This run uses the IHP SG13G2 PDK with a modified .lib file. The gates' delay, capacitance and power values were changed, so the results differ from those of the original IHP SG13G2. The other PDK files (.lef, .gds, wire RC) are unchanged.

`src/rtl/sseg_pkg.sv`:
```
`default_nettype none
`timescale 1ns/1ps
// ============================================================================
// Module      : sseg_pkg
// Description : Shared types and segment codes for the seven-segment scanner.
// Revision    : 1.0
// ============================================================================
package sseg_pkg;

    localparam int REFRESH_DIV_DEFAULT = 100000;

    typedef enum logic [1:0] {
        ST_IDLE   = 2'd0,
        ST_CONV   = 2'd1,
        ST_COMMIT = 2'd2
    } state_t;

    // Active-low {dp,g,f,e,d,c,b,a}; dp is off in every code.
    localparam logic [7:0] SEG_0     = 8'hC0;
    localparam logic [7:0] SEG_1     = 8'hF9;
    localparam logic [7:0] SEG_2     = 8'hA4;
    localparam logic [7:0] SEG_3     = 8'hB0;
    localparam logic [7:0] SEG_4     = 8'h99;
    localparam logic [7:0] SEG_5     = 8'h92;
    localparam logic [7:0] SEG_6     = 8'h82;
    localparam logic [7:0] SEG_7     = 8'hF8;
    localparam logic [7:0] SEG_8     = 8'h80;
    localparam logic [7:0] SEG_9     = 8'h90;
    localparam logic [7:0] SEG_MINUS = 8'hBF;
    localparam logic [7:0] SEG_BLANK = 8'hFF;

    function automatic logic [3:0] dd_adj(input logic [3:0] d);
        return (d >= 4'd5) ? d + 4'd3 : d;
    endfunction

endpackage
`default_nettype wire

```
`src/rtl/bcd_to_sseg.sv`:
```
`default_nettype none
`timescale 1ns/1ps
// ============================================================================
// Module      : bcd_to_sseg
// Description : Combinational BCD digit to active-low 7-segment mapping.
// Revision    : 1.0
// ============================================================================
module bcd_to_sseg
    import sseg_pkg::*;
(
    input  logic [3:0] i_code,
    input  logic       i_blank,
    output logic [6:0] o_seg
);

    always_comb begin
        o_seg = SEG_BLANK[6:0];
        if (!i_blank) begin
            case (i_code)
                4'd0:    o_seg = SEG_0[6:0];
                4'd1:    o_seg = SEG_1[6:0];
                4'd2:    o_seg = SEG_2[6:0];
                4'd3:    o_seg = SEG_3[6:0];
                4'd4:    o_seg = SEG_4[6:0];
                4'd5:    o_seg = SEG_5[6:0];
                4'd6:    o_seg = SEG_6[6:0];
                4'd7:    o_seg = SEG_7[6:0];
                4'd8:    o_seg = SEG_8[6:0];
                4'd9:    o_seg = SEG_9[6:0];
                default: o_seg = SEG_BLANK[6:0];
            endcase
        end
    end

endmodule
`default_nettype wire

```
`src/rtl/sseg_scan_driver.sv`:
```
`default_nettype none
`timescale 1ns/1ps
// ============================================================================
// Module      : sseg_scan_driver
// Description : Binary to BCD conversion plus 4-digit multiplexed display scan.
// Revision    : 1.0
// ============================================================================
module sseg_scan_driver
    import sseg_pkg::*;
#(
    parameter int REFRESH_DIV = REFRESH_DIV_DEFAULT
)(
    input  logic       clk,
    input  logic       clr,
    input  logic       en,
    input  logic [7:0] din,
    input  logic       signed_mode,
    input  logic       err,
    input  logic       load,
    output logic       busy,
    output logic [7:0] sseg,
    output logic [3:0] an
);

    localparam int             PW   = $clog2(REFRESH_DIV);
    localparam logic [PW-1:0]  PMAX = PW'(REFRESH_DIV - 1);

    state_t        r_state;
    logic          r_busy;
    logic [3:0]    r_cnt;
    logic [7:0]    r_mag;
    logic [7:0]    r_shift;
    logic          r_sign;
    logic          r_err;
    logic [3:0]    r_h, r_t, r_o;
    logic [3:0]    r_dh, r_dt, r_do;
    logic          r_dsign, r_derr, r_dvalid;
    logic [PW-1:0] r_presc;
    logic [1:0]    r_idx;
    logic [3:0]    r_an;
    logic [7:0]    r_sseg;

    logic          w_neg;
    logic [7:0]    w_mag;
    logic [19:0]   w_dd;
    logic [3:0]    w_code;
    logic          w_blank;
    logic          w_dp;
    logic [6:0]    w_seg7;
    logic [7:0]    w_seg;

    assign w_neg = signed_mode & din[7];
    assign w_mag = w_neg ? (~din + 8'd1) : din;
    assign w_dd  = {dd_adj(r_h), dd_adj(r_t), dd_adj(r_o), r_shift} << 1;

    // The first CONV cycle seeds the shifter; the remaining eight shift-add-3.
    always_ff @(posedge clk or negedge clr) begin
        if (!clr) begin
            r_state  <= ST_IDLE;
            r_busy   <= 1'b0;
            r_cnt    <= 4'd0;
            r_mag    <= 8'd0;
            r_shift  <= 8'd0;
            r_sign   <= 1'b0;
            r_err    <= 1'b0;
            r_h      <= 4'd0;
            r_t      <= 4'd0;
            r_o      <= 4'd0;
            r_dh     <= 4'd0;
            r_dt     <= 4'd0;
            r_do     <= 4'd0;
            r_dsign  <= 1'b0;
            r_derr   <= 1'b0;
            r_dvalid <= 1'b0;
        end else begin
            case (r_state)
                ST_IDLE: begin
                    if (load) begin
                        r_mag   <= w_mag;
                        r_sign  <= w_neg;
                        r_err   <= err;
                        r_cnt   <= 4'd0;
                        r_busy  <= 1'b1;
                        r_state <= ST_CONV;
                    end
                end
                ST_CONV: begin
                    if (r_cnt == 4'd0) begin
                        r_shift <= r_mag;
                        r_h     <= 4'd0;
                        r_t     <= 4'd0;
                        r_o     <= 4'd0;
                        r_cnt   <= 4'd1;
                    end else begin
                        {r_h, r_t, r_o, r_shift} <= w_dd;
                        if (r_cnt == 4'd8) begin
                            r_state <= ST_COMMIT;
                        end else begin
                            r_cnt <= r_cnt + 4'd1;
                        end
                    end
                end
                ST_COMMIT: begin
                    r_dh     <= r_h;
                    r_dt     <= r_t;
                    r_do     <= r_o;
                    r_dsign  <= r_sign;
                    r_derr   <= r_err;
                    r_dvalid <= 1'b1;
                    r_busy   <= 1'b0;
                    r_state  <= ST_IDLE;
                end
                default: begin
                    r_busy  <= 1'b0;
                    r_state <= ST_IDLE;
                end
            endcase
        end
    end

    always_comb begin
        w_code  = r_do;
        w_blank = !r_dvalid;
        w_dp    = 1'b1;
        case (r_idx)
            2'd0: begin
                w_code = r_do;
                w_dp   = ~r_derr;
            end
            2'd1: begin
                w_code  = r_dt;
                w_blank = !r_dvalid || ((r_dh == 4'd0) && (r_dt == 4'd0));
            end
            2'd2: begin
                w_code  = r_dh;
                w_blank = !r_dvalid || (r_dh == 4'd0);
            end
            default: begin
                w_code  = 4'd0;
                w_blank = 1'b1;
            end
        endcase
    end

    bcd_to_sseg u_dec (
        .i_code  (w_code),
        .i_blank (w_blank),
        .o_seg   (w_seg7)
    );

    assign w_seg = (r_idx == 2'd3) ? (r_dsign ? SEG_MINUS : SEG_BLANK)
                                   : {w_dp, w_seg7};

    // an and sseg are both sampled from the same r_idx, so they stay aligned.
    always_ff @(posedge clk or negedge clr) begin
        if (!clr) begin
            r_presc <= '0;
            r_idx   <= 2'd0;
            r_an    <= 4'hF;
            r_sseg  <= SEG_BLANK;
        end else if (en) begin
            if (r_presc == PMAX) begin
                r_presc <= '0;
                r_idx   <= r_idx + 2'd1;
            end else begin
                r_presc <= r_presc + PW'(1);
            end
            r_an   <= ~(4'b0001 << r_idx);
            r_sseg <= w_seg;
        end else begin
            r_an   <= 4'hF;
            r_sseg <= SEG_BLANK;
        end
    end

    assign busy = r_busy;
    assign sseg = r_sseg;
    assign an   = r_an;

endmodule
`default_nettype wire

```
`config.mk`:
```
export PLATFORM = ihp-sg13g2
export DESIGN_NAME = sseg_scan_driver
export DESIGN_NICKNAME = d
export VERILOG_FILES = /design/src/rtl/sseg_pkg.sv /design/src/rtl/bcd_to_sseg.sv /design/src/rtl/sseg_scan_driver.sv
export SDC_FILE = /design/constraint.sdc
export NUM_CORES = 1
export LEC_CHECK = 0
export ABC_AREA = 0
export BUFFER_PORTS_ARGS = -buffer_cell sg13g2_buf_2
export CORE_MARGIN = 22
export CORE_UTILIZATION = 55
export CTS_BUF_LIST = sg13g2_buf_8 sg13g2_buf_16
export CTS_CLUSTER_DIAMETER = 150
export DETAILED_ROUTE_END_ITERATION = 6
export GPL_ROUTABILITY_DRIVEN = 1
export LIB_FILES = /design/modified/sg13g2_stdcell_typ_1p20V_25C.lib
export PLACE_DENSITY = 0.79
export SKIP_CTS_REPAIR_TIMING = 1
export SLEW_MARGIN = 20
export SYNTH_ARGS = -nofsm -noshare
export SYNTH_HDL_FRONTEND = slang
export SYNTH_SLANG_ARGS = --single-unit
```
`constraint.sdc`:
```
create_clock -name clk -period 3.1 [get_ports clk]
set_clock_uncertainty 0.1 [all_clocks]
set_input_delay 0.775 -clock clk [delete_from_list [all_inputs] [get_ports clk]]
set_output_delay 0.775 -clock clk [all_outputs]
set_load 0.1 [all_outputs]
```
`ihp-sg13g2_excerpts/config.mk`:
```
# Excerpt of ihp-sg13g2/config.mk
# A value set with ?= is a default, which the design's own settings replace.
export DONT_USE_CELLS += \
sg13g2_lgcp_1 \
sg13g2_sighold \
sg13g2_slgcp_1 \
sg13g2_dfrbp_2
export CORE_MARGIN ?= 17.5
export PLACE_DENSITY ?= 0.65
export MIN_ROUTING_LAYER    ?= Metal2
export MAX_ROUTING_LAYER    ?= Metal5
```
`ihp-sg13g2_excerpts/tech.lef`:
```
# Excerpt of ihp-sg13g2/lef/sg13g2_tech.lef
LAYER Metal1
  TYPE ROUTING ;
  DIRECTION HORIZONTAL ;
  PITCH 0.42 ;
  WIDTH 0.16 ;
END Metal1
LAYER Metal2
  TYPE ROUTING ;
  DIRECTION VERTICAL ;
  PITCH 0.48 ;
  WIDTH 0.20 ;
END Metal2
LAYER Metal3
  TYPE ROUTING ;
  DIRECTION HORIZONTAL ;
  PITCH 0.42 ;
  WIDTH 0.20 ;
END Metal3
LAYER Metal4
  TYPE ROUTING ;
  DIRECTION VERTICAL ;
  PITCH 0.48 ;
  WIDTH 0.20 ;
END Metal4
LAYER Metal5
  TYPE ROUTING ;
  DIRECTION HORIZONTAL ;
  PITCH 0.42 ;
  WIDTH 0.20 ;
END Metal5
# Excerpt of ihp-sg13g2/lef/sg13g2_stdcell.lef
SITE CoreSite
  CLASS CORE ;
  SIZE 0.48 BY 3.78 ;
END CoreSite
```
`ihp-sg13g2_excerpts/setRC.tcl`:
```
# Excerpt of ihp-sg13g2/setRC.tcl
# Resistance in kohm and capacitance in pF, per um of wire. Final timing uses extracted values instead.
set_layer_rc -layer Metal2 -resistance 2.53519E-03 -capacitance 1.69121E-04
set_layer_rc -layer Metal3 -resistance 1.54329E-03 -capacitance 1.82832E-04
set_layer_rc -layer Metal4 -resistance 6.31424E-04 -capacitance 1.66454E-04
set_layer_rc -layer Metal5 -resistance 6.84051E-04 -capacitance 8.57431E-05
set_wire_rc -signal -resistance 2.07259E-03 -capacitance 1.73072E-04
set_wire_rc -clock -resistance 2.48603E-03 -capacitance 1.44812E-04
```
`ihp-sg13g2_excerpts/modified/cells.lib`:
```
/* Modified .lib (not the original IHP SG13G2 values) */
/* An excerpt, not the whole library; the values are the modified ones that the flow read. It holds,
   for a selection of cell families, the type with the most instances after synthesis. Some cells of
   the worst setup path after synthesis are included. Delay tables are given for some arcs of that
   path, cut to the rows and columns near its slews and loads. Of an arc's conditions, only those
   that set its delay on the path are kept. Further tables are examples, with their first few index
   points only. Everything else is left out. */
/* /design/modified/sg13g2_stdcell_typ_1p20V_25C.lib (modified) */
library (sg13g2_stdcell_typ_1p20V_25C) {
  delay_model : table_lookup;
  capacitive_load_unit (1,pf);
  leakage_power_unit : "1pW";
  time_unit : "1ns";
  voltage_unit : "1V";
  nom_voltage : 1.2;
  power_lut_template (POWER_7x7ds1) {
    variable_1 : input_transition_time;
    variable_2 : total_output_net_capacitance;
  }
  lu_table_template (TIMING_DELAY_7x7ds1) {
    variable_1 : input_net_transition;
    variable_2 : total_output_net_capacitance;
  }
  power_lut_template (passive_POWER_7x1ds1) {
    variable_1 : input_transition_time;
  }
  cell (sg13g2_a21oi_1) {
    area : 9.072;
    cell_leakage_power : 132.793;
    pin (Y) {
      direction : "output";
      function : "!((A1*A2)+B1)";
      max_capacitance : 0.3;
      timing () {
        related_pin : "A1";
        timing_sense : negative_unate;
        timing_type : combinational;
        cell_rise (TIMING_DELAY_7x7ds1) {
          index_1 ("0.0186, 0.0966");
          index_2 ("0.001, 0.0234");
          values ( \
            "0.0361209, 0.137601", \
            "0.0559388, 0.162595" \
          );
        }
      }
    }
    pin (A1) {
      direction : "input";
      capacitance : 0.00364684;
      rise_capacitance : 0.00361296;
      fall_capacitance : 0.00368072;
    }
    pin (A2) {
      direction : "input";
      capacitance : 0.00368988;
      rise_capacitance : 0.00374594;
      fall_capacitance : 0.00363382;
    }
    pin (B1) {
      direction : "input";
      capacitance : 0.00348273;
      rise_capacitance : 0.00356805;
      fall_capacitance : 0.00339743;
    }
  }
  cell (sg13g2_and2_1) {
    area : 9.072;
    cell_leakage_power : 162.38;
    pin (X) {
      direction : "output";
      function : "(A*B)";
      max_capacitance : 0.3;
    }
    pin (A) {
      direction : "input";
      capacitance : 0.0033816;
      rise_capacitance : 0.00338401;
      fall_capacitance : 0.00337918;
    }
    pin (B) {
      direction : "input";
      capacitance : 0.00337304;
      rise_capacitance : 0.00344403;
      fall_capacitance : 0.00330204;
    }
  }
  cell (sg13g2_and4_1) {
    area : 14.5152;
    pin (X) {
      direction : "output";
      function : "(A*B*C*D)";
      max_capacitance : 0.3;
      timing () {
        related_pin : "A";
        timing_sense : positive_unate;
        timing_type : combinational;
        cell_rise (TIMING_DELAY_7x7ds1) {
          index_1 ("0.0966, 0.174");
          index_2 ("0.001, 0.0234, 0.039");
          values ( \
            "0.0978248, 0.154641, 0.185572", \
            "0.114529, 0.171969, 0.203106" \
          );
        }
      }
    }
    pin (A) {
      direction : "input";
      capacitance : 0.00315179;
      rise_capacitance : 0.00313401;
      fall_capacitance : 0.00316958;
    }
    pin (B) {
      direction : "input";
      capacitance : 0.0033194;
      rise_capacitance : 0.00336525;
      fall_capacitance : 0.00327354;
    }
    pin (C) {
      direction : "input";
      capacitance : 0.00331328;
      rise_capacitance : 0.00337151;
      fall_capacitance : 0.00325506;
    }
    pin (D) {
      direction : "input";
      capacitance : 0.00332387;
      rise_capacitance : 0.00339465;
      fall_capacitance : 0.00325307;
    }
  }
  cell (sg13g2_buf_1) {
    area : 7.2576;
    cell_leakage_power : 175.404;
    pin (X) {
      direction : "output";
      function : "A";
      max_capacitance : 0.3;
    }
    pin (A) {
      direction : "input";
      capacitance : 0.00210495;
      rise_capacitance : 0.00213224;
      fall_capacitance : 0.00207767;
    }
  }
  cell (sg13g2_buf_8) {
    area : 23.5872;
    pin (X) {
      direction : "output";
      function : "A";
      max_capacitance : 2.4;
      timing () {
        related_pin : "A";
        timing_sense : positive_unate;
        timing_type : combinational;
        cell_rise (TIMING_DELAY_7x7ds1) {
          index_1 ("0.0186, 0.0966");
          index_2 ("0.001, 0.1872, 0.312");
          values ( \
            "0.0519595, 0.119701, 0.160498", \
            "0.087121, 0.155956, 0.196614" \
          );
        }
      }
    }
    pin (A) {
      direction : "input";
      capacitance : 0.00796618;
      rise_capacitance : 0.00809923;
      fall_capacitance : 0.00783313;
    }
  }
  cell (sg13g2_dfrbpq_1) {
    area : 48.9888;
    cell_leakage_power : 571.778;
    pin (Q) {
      direction : "output";
      function : "IQ";
      max_capacitance : 0.3;
      timing () {
        related_pin : "CLK";
        timing_sense : non_unate;
        timing_type : rising_edge;
        cell_rise (TIMING_DELAY_7x7ds1) {
          index_1 ("0.0186, 0.0966, 0.174");
          index_2 ("0.001, 0.0234");
          values ( \
            "0.0875347, 0.124071", \
            "0.108574, 0.145433", \
            "0.122949, 0.15974" \
          );
        }
      }
    }
    pin (CLK) {
      direction : "input";
      capacitance : 0.00335131;
      rise_capacitance : 0.00359291;
      fall_capacitance : 0.00306944;
      internal_power () {
        rise_power (passive_POWER_7x1ds1) {
          index_1 ("0.0186, 0.0966, 0.174");
          values ( \
            "0.00950025, 0.00916803, 0.00919073" \
          );
        }
      }
    }
    pin (D) {
      direction : "input";
      capacitance : 0.00171774;
      rise_capacitance : 0.00170553;
      fall_capacitance : 0.00172996;
    }
    pin (RESET_B) {
      direction : "input";
      capacitance : 0.00615486;
      rise_capacitance : 0.00616687;
      fall_capacitance : 0.00614484;
    }
    ff (IQ,IQN) {
      clear : "RESET_B'";
      clocked_on : "CLK";
      next_state : "D";
    }
  }
  cell (sg13g2_inv_1) {
    area : 5.4432;
    cell_leakage_power : 97.0249;
    pin (Y) {
      direction : "output";
      function : "!(A)";
      max_capacitance : 0.3;
      timing () {
        related_pin : "A";
        timing_sense : negative_unate;
        timing_type : combinational;
        cell_rise (TIMING_DELAY_7x7ds1) {
          index_1 ("0.0186, 0.0966");
          index_2 ("0.001, 0.0234");
          values ( \
            "0.0197421, 0.081501", \
            "0.0382401, 0.122284" \
          );
        }
      }
    }
    pin (A) {
      direction : "input";
      capacitance : 0.00298215;
      rise_capacitance : 0.00303597;
      fall_capacitance : 0.00292834;
    }
  }
  cell (sg13g2_mux2_1) {
    area : 18.144;
    cell_leakage_power : 396.606;
    pin (X) {
      direction : "output";
      function : "(!S*A0)+(S*A1)";
      max_capacitance : 0.3;
      timing () {
        related_pin : "A0";
        timing_sense : positive_unate;
        timing_type : combinational;
        cell_rise (TIMING_DELAY_7x7ds1) {
          index_1 ("0.0186, 0.0966");
          index_2 ("0.001, 0.0234, 0.039");
          values ( \
            "0.0489904, 0.092782, 0.120308", \
            "0.0710123, 0.11501, 0.142596" \
          );
        }
      }
      internal_power () {
        related_pin : "S";
        rise_power (POWER_7x7ds1) {
          index_1 ("0.0186, 0.0966, 0.174");
          index_2 ("0.001, 0.0234");
          values ( \
            "0.00698911, 0.00728217", \
            "0.00691878, 0.00719698", \
            "0.00689476, 0.00711844" \
          );
        }
      }
    }
    pin (A0) {
      direction : "input";
      capacitance : 0.00278055;
      rise_capacitance : 0.00282301;
      fall_capacitance : 0.00273808;
    }
    pin (A1) {
      direction : "input";
      capacitance : 0.00288461;
      rise_capacitance : 0.0029269;
      fall_capacitance : 0.00284232;
    }
    pin (S) {
      direction : "input";
      capacitance : 0.00505031;
      rise_capacitance : 0.00509659;
      fall_capacitance : 0.00500403;
    }
  }
  cell (sg13g2_nand2_1) {
    area : 7.2576;
    cell_leakage_power : 162.491;
    pin (Y) {
      direction : "output";
      function : "!(A*B)";
      max_capacitance : 0.3;
    }
    pin (A) {
      direction : "input";
      capacitance : 0.00334768;
      rise_capacitance : 0.00339606;
      fall_capacitance : 0.0032993;
    }
    pin (B) {
      direction : "input";
      capacitance : 0.00345462;
      rise_capacitance : 0.00359139;
      fall_capacitance : 0.00331783;
    }
  }
  cell (sg13g2_nand2_2) {
    area : 10.8864;
    pin (Y) {
      direction : "output";
      function : "!(A*B)";
      max_capacitance : 0.6;
      timing () {
        related_pin : "B";
        timing_sense : negative_unate;
        timing_type : combinational;
        cell_fall (TIMING_DELAY_7x7ds1) {
          index_1 ("0.0186, 0.0966, 0.174");
          index_2 ("0.001, 0.0468");
          values ( \
            "0.0204593, 0.0812428", \
            "0.0349869, 0.103793", \
            "0.043143, 0.123039" \
          );
        }
      }
    }
    pin (A) {
      direction : "input";
      capacitance : 0.00648628;
      rise_capacitance : 0.0065937;
      fall_capacitance : 0.00637887;
    }
    pin (B) {
      direction : "input";
      capacitance : 0.00662723;
      rise_capacitance : 0.00690468;
      fall_capacitance : 0.00634978;
    }
  }
  cell (sg13g2_nand4_1) {
    area : 10.8864;
    pin (Y) {
      direction : "output";
      function : "!(A*B*C*D)";
      max_capacitance : 0.3;
      timing () {
        related_pin : "D";
        timing_sense : negative_unate;
        timing_type : combinational;
        cell_fall (TIMING_DELAY_7x7ds1) {
          index_1 ("0.0186, 0.0966, 0.174");
          index_2 ("0.0234, 0.039, 0.0648");
          values ( \
            "0.159143, 0.233898, 0.35717", \
            "0.176891, 0.251866, 0.375636", \
            "0.191196, 0.266499, 0.390251" \
          );
        }
      }
    }
    pin (A) {
      direction : "input";
      capacitance : 0.00333039;
      rise_capacitance : 0.00336687;
      fall_capacitance : 0.00329391;
    }
    pin (B) {
      direction : "input";
      capacitance : 0.00349199;
      rise_capacitance : 0.0036041;
      fall_capacitance : 0.00337988;
    }
    pin (C) {
      direction : "input";
      capacitance : 0.00351372;
      rise_capacitance : 0.00364057;
      fall_capacitance : 0.00338688;
    }
    pin (D) {
      direction : "input";
      capacitance : 0.00347923;
      rise_capacitance : 0.00362067;
      fall_capacitance : 0.00333781;
    }
  }
  cell (sg13g2_nor2_1) {
    area : 7.2576;
    cell_leakage_power : 139.311;
    pin (Y) {
      direction : "output";
      function : "!(A+B)";
      max_capacitance : 0.3;
    }
    pin (A) {
      direction : "input";
      capacitance : 0.00346638;
      rise_capacitance : 0.00343389;
      fall_capacitance : 0.00349887;
    }
    pin (B) {
      direction : "input";
      capacitance : 0.00332773;
      rise_capacitance : 0.00341176;
      fall_capacitance : 0.00324369;
    }
  }
  cell (sg13g2_nor3_2) {
    area : 16.3296;
    pin (Y) {
      direction : "output";
      function : "!(A+B+C)";
      max_capacitance : 0.6;
      timing () {
        related_pin : "C";
        timing_sense : negative_unate;
        timing_type : combinational;
        cell_rise (TIMING_DELAY_7x7ds1) {
          index_1 ("0.0966, 0.174, 0.3294");
          index_2 ("0.001, 0.0468");
          values ( \
            "0.0556219, 0.226271", \
            "0.0670329, 0.250758", \
            "0.0827104, 0.298246" \
          );
        }
      }
    }
    pin (A) {
      direction : "input";
      capacitance : 0.00656605;
      rise_capacitance : 0.00649106;
      fall_capacitance : 0.00664104;
    }
    pin (B) {
      direction : "input";
      capacitance : 0.00655705;
      rise_capacitance : 0.00655517;
      fall_capacitance : 0.00655892;
    }
    pin (C) {
      direction : "input";
      capacitance : 0.00635191;
      rise_capacitance : 0.00654719;
      fall_capacitance : 0.00615662;
    }
  }
  cell (sg13g2_o21ai_1) {
    area : 9.072;
    cell_leakage_power : 117.775;
    pin (Y) {
      direction : "output";
      function : "!((A1+A2)*B1)";
      max_capacitance : 0.3;
      timing () {
        related_pin : "A1";
        timing_sense : negative_unate;
        timing_type : combinational;
        cell_rise (TIMING_DELAY_7x7ds1) {
          index_1 ("0.0186, 0.0966, 0.174");
          index_2 ("0.001, 0.0234, 0.039");
          values ( \
            "0.035426, 0.118522, 0.175422", \
            "0.0505346, 0.135697, 0.192746", \
            "0.0603585, 0.150395, 0.207653" \
          );
        }
      }
      internal_power () {
        related_pin : "B1";
        rise_power (POWER_7x7ds1) {
          index_1 ("0.0186, 0.0966, 0.174");
          index_2 ("0.001, 0.0234, 0.039");
          values ( \
            "0.00158805, 0.00206962, 0.00206247", \
            "0.00144423, 0.0018483, 0.00188484", \
            "0.00158327, 0.00171265, 0.00184052" \
          );
        }
      }
    }
    pin (A1) {
      direction : "input";
      capacitance : 0.00330412;
      rise_capacitance : 0.0033949;
      fall_capacitance : 0.00321334;
    }
    pin (A2) {
      direction : "input";
      capacitance : 0.00327379;
      rise_capacitance : 0.00345699;
      fall_capacitance : 0.00309059;
    }
    pin (B1) {
      direction : "input";
      capacitance : 0.00314544;
      rise_capacitance : 0.00323363;
      fall_capacitance : 0.00305725;
    }
  }
  cell (sg13g2_or2_1) {
    area : 9.072;
    cell_leakage_power : 128.682;
    pin (X) {
      direction : "output";
      function : "(A+B)";
      max_capacitance : 0.3;
      timing () {
        related_pin : "A";
        timing_sense : positive_unate;
        timing_type : combinational;
        cell_rise (TIMING_DELAY_7x7ds1) {
          index_1 ("0.0186, 0.0966, 0.174");
          index_2 ("0.001, 0.0234");
          values ( \
            "0.0400204, 0.0868621", \
            "0.0664066, 0.11362", \
            "0.0834229, 0.131253" \
          );
        }
      }
    }
    pin (A) {
      direction : "input";
      capacitance : 0.00241938;
      rise_capacitance : 0.00241011;
      fall_capacitance : 0.00242863;
    }
    pin (B) {
      direction : "input";
      capacitance : 0.00225118;
      rise_capacitance : 0.00230198;
      fall_capacitance : 0.00220036;
    }
  }
  cell (sg13g2_xnor2_1) {
    area : 14.5152;
    cell_leakage_power : 239.563;
    pin (Y) {
      direction : "output";
      function : "!(A^B)";
      max_capacitance : 0.3;
      timing () {
        related_pin : "B";
        timing_sense : positive_unate;
        timing_type : combinational;
        when : "A";
        cell_fall (TIMING_DELAY_7x7ds1) {
          index_1 ("0.0186, 0.0966, 0.174");
          index_2 ("0.001, 0.0234");
          values ( \
            "0.0604295, 0.13708", \
            "0.0873247, 0.166002", \
            "0.104788, 0.184437" \
          );
        }
      }
    }
    pin (A) {
      direction : "input";
      capacitance : 0.0059591;
      rise_capacitance : 0.00599428;
      fall_capacitance : 0.00592392;
    }
    pin (B) {
      direction : "input";
      capacitance : 0.00539361;
      rise_capacitance : 0.00541619;
      fall_capacitance : 0.00537103;
    }
  }
}
```
# results with the modified .lib
After elaboration in Yosys (flattened, before gate mapping)
Memory sizes are Yosys's and may differ from the RTL's.
Cells that the tools add are included.
{ "word_totals": {"ff_bits": 83, "mem_bits_ro": 112, "in_bits": 14, "output_inout_bits": 13, "word_cells": 90, "memories": 1} }
{ "memory_table": {"columns": ["memory", "words", "word_bits", "read_ports", "rd_clocked_by_memory_dff", "wr", "line", "source"], "rows": [
  ["(name not given)", 16, 7, 1, 0, 0, "bcd_to_sseg.sv:19", "case (i_code)"]
]} }
{ "classes": {"addsub": 7, "n_lt_le_gt_ge": 3, "n_eq_ne": 11, "shift": 1, "n_mux": 27, "bitwise": 5, "n_reduce_logical": 15} }
{ "op_table": {"columns": ["op", "n"], "rows": [
  ["$mux 4", 9],
  ["$mux 8", 4],
  ["$add 17x1->17 const B", 1],
  ["$eq 17x17->1 const B", 1],
  ["$mux 17", 1],
  ["$mux 7", 2],
  ["$ge 4x3->1 const B", 3],
  ["$logic_not 4->1", 3],
  ["$pmux 4 s3", 1],
  ["$add 4x2->4 const B", 2],
  ["$add 8x1->8 const B", 1],
  ["$not 8->8", 1],
  ["$pmux 4 s2", 1],
  ["$eq 2x2->1 const B", 3],
  ["$mux 2", 3],
  ["$ne 2x2->1 const B", 3],
  ["$reduce_and 2->1", 3],
  ["$reduce_and 3->1", 2],
  ["$add 4x1->4 const B", 1],
  ["$eq 2x1->1 const B", 2],
  ["$eq 4x4->1 const B", 1],
  ["$logic_not 2->1", 2],
  ["$not 4->4", 1],
  ["$pmux 2 s2", 1],
  ["other kinds (14)", 17]
]} }

Logic depth before layout (Yosys ltp)
{ "depth": {"depth_word": 7, "depth_mapped": 7, "depth_no_buf": 5} }

Modules after synthesis
From an unflattened synthesis, not the netlist that was laid out.
{ "unflattened": {"hier_cells": 423, "area_unflattened_um2": 7402.7} }
{ "modules_own_cells": {"columns": ["mod", "instances", "cells_per_inst", "area_each_um2", "seq_area_each_um2"], "rows": [
  ["sseg_scan_driver", 1, 387, 7018.0, 4066.1],
  ["bcd_to_sseg", 1, 36, 384.7, 0.0]
]} }

Worst setup path after synthesis
No wires, ideal clock.
{ "synth_timing": {"path_kind": "in2reg", "startpoint": "input port en", "endpoint": "register r_idx[1]", "setup_time_ns": 0.068, "t_arrival_ns": 1.415, "required_time_ns": 2.932, "slack_ns": 1.517, "path_stages": 7, "path_buffers": 2, "path_cell_list": "buf_8 -> nand4_1 -> nor3_2 -> and4_1 -> buf_8 -> nand2_2 -> xnor2_1"} }
{ "synth_between": {"elab_chain_cells": 1} }
{ "synth_lines": {"columns": ["element", "line", "source"], "rows": [
  ["from (decl)", "sseg_scan_driver.sv:15", "input logic en,"],
  ["$reduce_and 2->1 (no line)", null, null],
  ["to (signal assigned)", "sseg_scan_driver.sv:164", "r_idx <= r_idx + 2'd1;"],
  ["to (decl)", "sseg_scan_driver.sv:39", "logic [1:0] r_idx;"]
]} }
Every way passes these cells.
A chain may end at the register's enable or synchronous reset.

The excerpt's cells in the synthesized netlist
{ "synth_cells_by_type": {"columns": ["lib_cell", "n", "area_um2"], "rows": [
  ["dfrbpq_1", 83, 4066.1],
  ["o21ai_1", 41, 372.0],
  ["nand2_1", 36, 261.3],
  ["nor2_1", 35, 254.0],
  ["inv_1", 30, 163.3],
  ["a21oi_1", 20, 181.4],
  ["mux2_1", 19, 344.7],
  ["xnor2_1", 19, 275.8],
  ["and2_1", 13, 117.9],
  ["buf_1", 12, 87.1],
  ["nand4_1", 7, 76.2],
  ["or2_1", 3, 27.2],
  ["buf_8", 2, 47.2],
  ["nor3_2", 1, 16.3],
  ["and4_1", 1, 14.5],
  ["nand2_2", 1, 10.9],
  ["types not in the excerpt (17)", 74, 821.5],
  ["all cells", 397, 7137.5]
]} }

Cell delays on the worst setup path before layout
No wires, ideal clock.
{ "synth_path_start": {"path_kind": "in2reg", "port_arrival_ns": 0.7750} }
{ "synth_arcs": {"columns": ["lib_cell", "pins", "edge_in_out", "in_slew_ns", "fanout", "output_load_pF", "arc_delay_ns", "t_out_ns"], "rows": [
  ["buf_8", "A to X", "rise to rise", 0.0000, 8, 0.0292, 0.0538, 0.8288],
  ["nand4_1", "D to Y", "rise to fall", 0.0252, 6, 0.0284, 0.1846, 1.0134],
  ["nor3_2", "C to Y", "fall to rise", 0.2046, 3, 0.0121, 0.1163, 1.1297],
  ["and4_1", "A to X", "rise to rise", 0.1088, 1, 0.0081, 0.1185, 1.2482],
  ["buf_8", "A to X", "rise to rise", 0.0403, 8, 0.0354, 0.0743, 1.3225],
  ["nand2_2", "B to Y", "rise to fall", 0.0296, 1, 0.0054, 0.0284, 1.3509],
  ["xnor2_1", "B to Y", "fall to fall", 0.0218, 1, 0.0017, 0.0640, 1.4149]
]} }
{ "synth_capture": {"t_arrival_ns": 1.4149, "required_time_ns": 2.9322, "slack_ns": 1.5173} }

# results with the modified .lib
==> out/metrics.cfg <==
[timing]
rsz0062_at_grt=no
worstMarginPinSlew_ns=0.260
post-route-period-util=0.480
setup_slack_ns=1.61
fin_tns_setup_ns=0
hold-worst-slack_ns=0.0557
hold_viol=0
slew_headroom=0.896
drv_slew=0
drv_fanout=1
setup_viol_count_final=0
post-route-min-period_ns=1.49
maxClockFrequency_mhz=672

[synthesis]
syn_area_sq_um=7140
synth_comb_area_leader=simple AND/OR/NAND/NOR gates
syn_nets=411
synth-compound-area-share=0.0965
synth.distinct_cells=33
syn_inst=397
syn_avg_cell_area_sq_um=18.0
ys_ff_latch=83
synth_seq_area_share=0.570
synth_mux_area_frac=0.0483
synth_xor_area_frac=0.0590
synthSimpleGateAreaFrac=0.177
ys_warn_count=1
synthFlopType=dfrbpq_1

[die]
die_h_um=158
fp-row-count=29
taps=0
core_area_sq_um=12500
die_x_um=158
dieArea_sq_um=24900
initial_core_util=0.572
ios=27

[finish]
stdcell_area_sq_um=8220
syn_to_final_growth_pct=15.1
final_nets=466
instances_no_fill=463
drive_above_1_share=0.106
nFillCells=585
multi_input_area_sq_um=2720
diodes=0
final-seq-area_sq_um=4070

[setup_path]
endpoint_kind=async pin
crit_chain=buf_2 > buf_1 > buf_1 > buf_1
crit_arrival_ns=1.55
cp_common_cell=buf_1
critPathLaunchType=input pin
crit_start=clr
reg2reg_from=r_idx[0]
crit_path_end=r_presc[5]
regToRegEndpoint=sseg[3]
slowest_delay_ns=0.26
crit_type=in2async
critPathMaxFanout=8
reg2reg_slack_ns=1.90
ff2ff_path_depth=7
crit_required_ns=3.16
cp_slowest_cell=buf_1

[placement]
post-place-ws_ns=1.34
placed_area_sq_um=7400
portBuffers=26
gp_congestion=0.502
dp.cells=433
dp_hpwl_mm=7.55

[clock_tree]
clk_pin_slew_ns=0.03
htree_levels=4
tritoncts=built
clockBufferDepth=2
numCtsBuffers=17
cts_sinks=83
root_buffer=buf_8
clock_latency_ns=0.26

[global_routing]
grt_use_total=0.0613
grt_pass1_vias=2794
grt_util_metal3=0.0871
grt_pass1_wl_mm=17.1
grtUsagemetal2=0.168
antenna_found_initial=0
grt-ovfl-total=0
grt_busiest_layer=Metal2
grt_use_metal4=0
grt_max_degree=17

[hold_path]
min_path_type=reg2reg

[routing]
via_per_inst=6.09
routed-via-count=2821
wirelength_mm=10.4
drt_iter0_markers=152
ant_nets=0
first_pass_iters=4
wl_per_cell_um=22.6
drcViolationCount=0

[status]
violations=max-fanout violations
outcome=finished with violations

[run]
cap_violations=0

[power]
p_per_area_nw_per_um2=470
vdd_drop_max_uv=4990
p_leak_nw=343

layer usage:
layer	wire length [um]	part of all wire	up-vias
Metal5	0	0	-
Metal4	188	0.018	0
Metal3	4220	0.40	50
Metal2	6030	0.58	1241
Metal1	-	-	1530
cell families (layout without fill, tap and decap cells):
family	after synthesis	in the layout
mux	19	19
buf+inv	49	115
compound gates	73	73
flops	83	83
simple gates	144	144
xor+xnor	29	29
worst min-delay path by stage:
stage	from	end	slack [ns]	depth (start not counted)
after floorplan	r_sign	r_sign	0.04	2
after global placement	r_mag[0]	r_shift[0]	0.05	2
after detailed placement	r_shift[7]	r_shift[7]	0.05	2
after CTS	r_shift[7]	r_shift[7]	0.06	2
after global routing	r_shift[6]	r_shift[6]	0.06	2
final	r_mag[0]	r_shift[0]	0.06	2
layout make-up:
cell class	instances	share of cell area
clock inverter	13	0.00861
sequential	83	0.495
clock buffer	17	0.0912
multi-input combinational	265	0.331
timing repair buffer	54	0.0534
inverter	31	0.0208
synth_stat cells, drive strengths merged, types with 3 or more instances:
library cell / number / area (sq um)
a21oi: 20 / 181
a22oi: 10 / 108
and2: 13 / 118
buf: 18 / 181
dfrbpq: 83 / 4070
inv: 31 / 171
mux2: 19 / 345
nand2: 37 / 272
nand2b: 6 / 54.4
nand3: 13 / 118
nand4: 7 / 76.2
nor2: 36 / 265
nor2b: 4 / 36.3
nor3: 10 / 98.0
nor4: 9 / 120
o21ai: 41 / 372
or2: 3 / 27.2
xnor2: 19 / 276
xor2: 10 / 145
worst max-delay path: cells and delay by family:
kind | cells | cell delay, ns
buffers and inverters | 4 | 0.77
where the power goes:
group | internal (mW) | switching (mW)
Combinational | 0.264 | 0.584
Sequential | 1.66 | 0.175
Clock | 0.824 | 0.356
Total | 2.75 | 1.12
per-stage QoR:
step / util / power (mW)
CTS: 0.659 / 3.89
finish: 0.659 / 3.86
global route: 0.659 / 4.04
floorplan: - / 2.47
detailed placement: 0.593 / 2.69
global placement: 0.593 / 2.65
layout by cell type (no fill, tap or decap), types with 16 or more instances in the layout:
cell type,count
nor2_1,35
inv_1,43
xnor2_1,19
a21oi_1,20
nand2_1,36
mux2_1,19
buf_16,16
dfrbpq_1,83
buf_2,26
o21ai_1,41
buf_1,28
state kept, by name, summed over array words and instances (netlist names), 8 cells and up:
signal,count
r_mag,8
r_presc,17
r_shift,8
sseg,8
No activity file was read; power rests on OpenSTA's default activity.
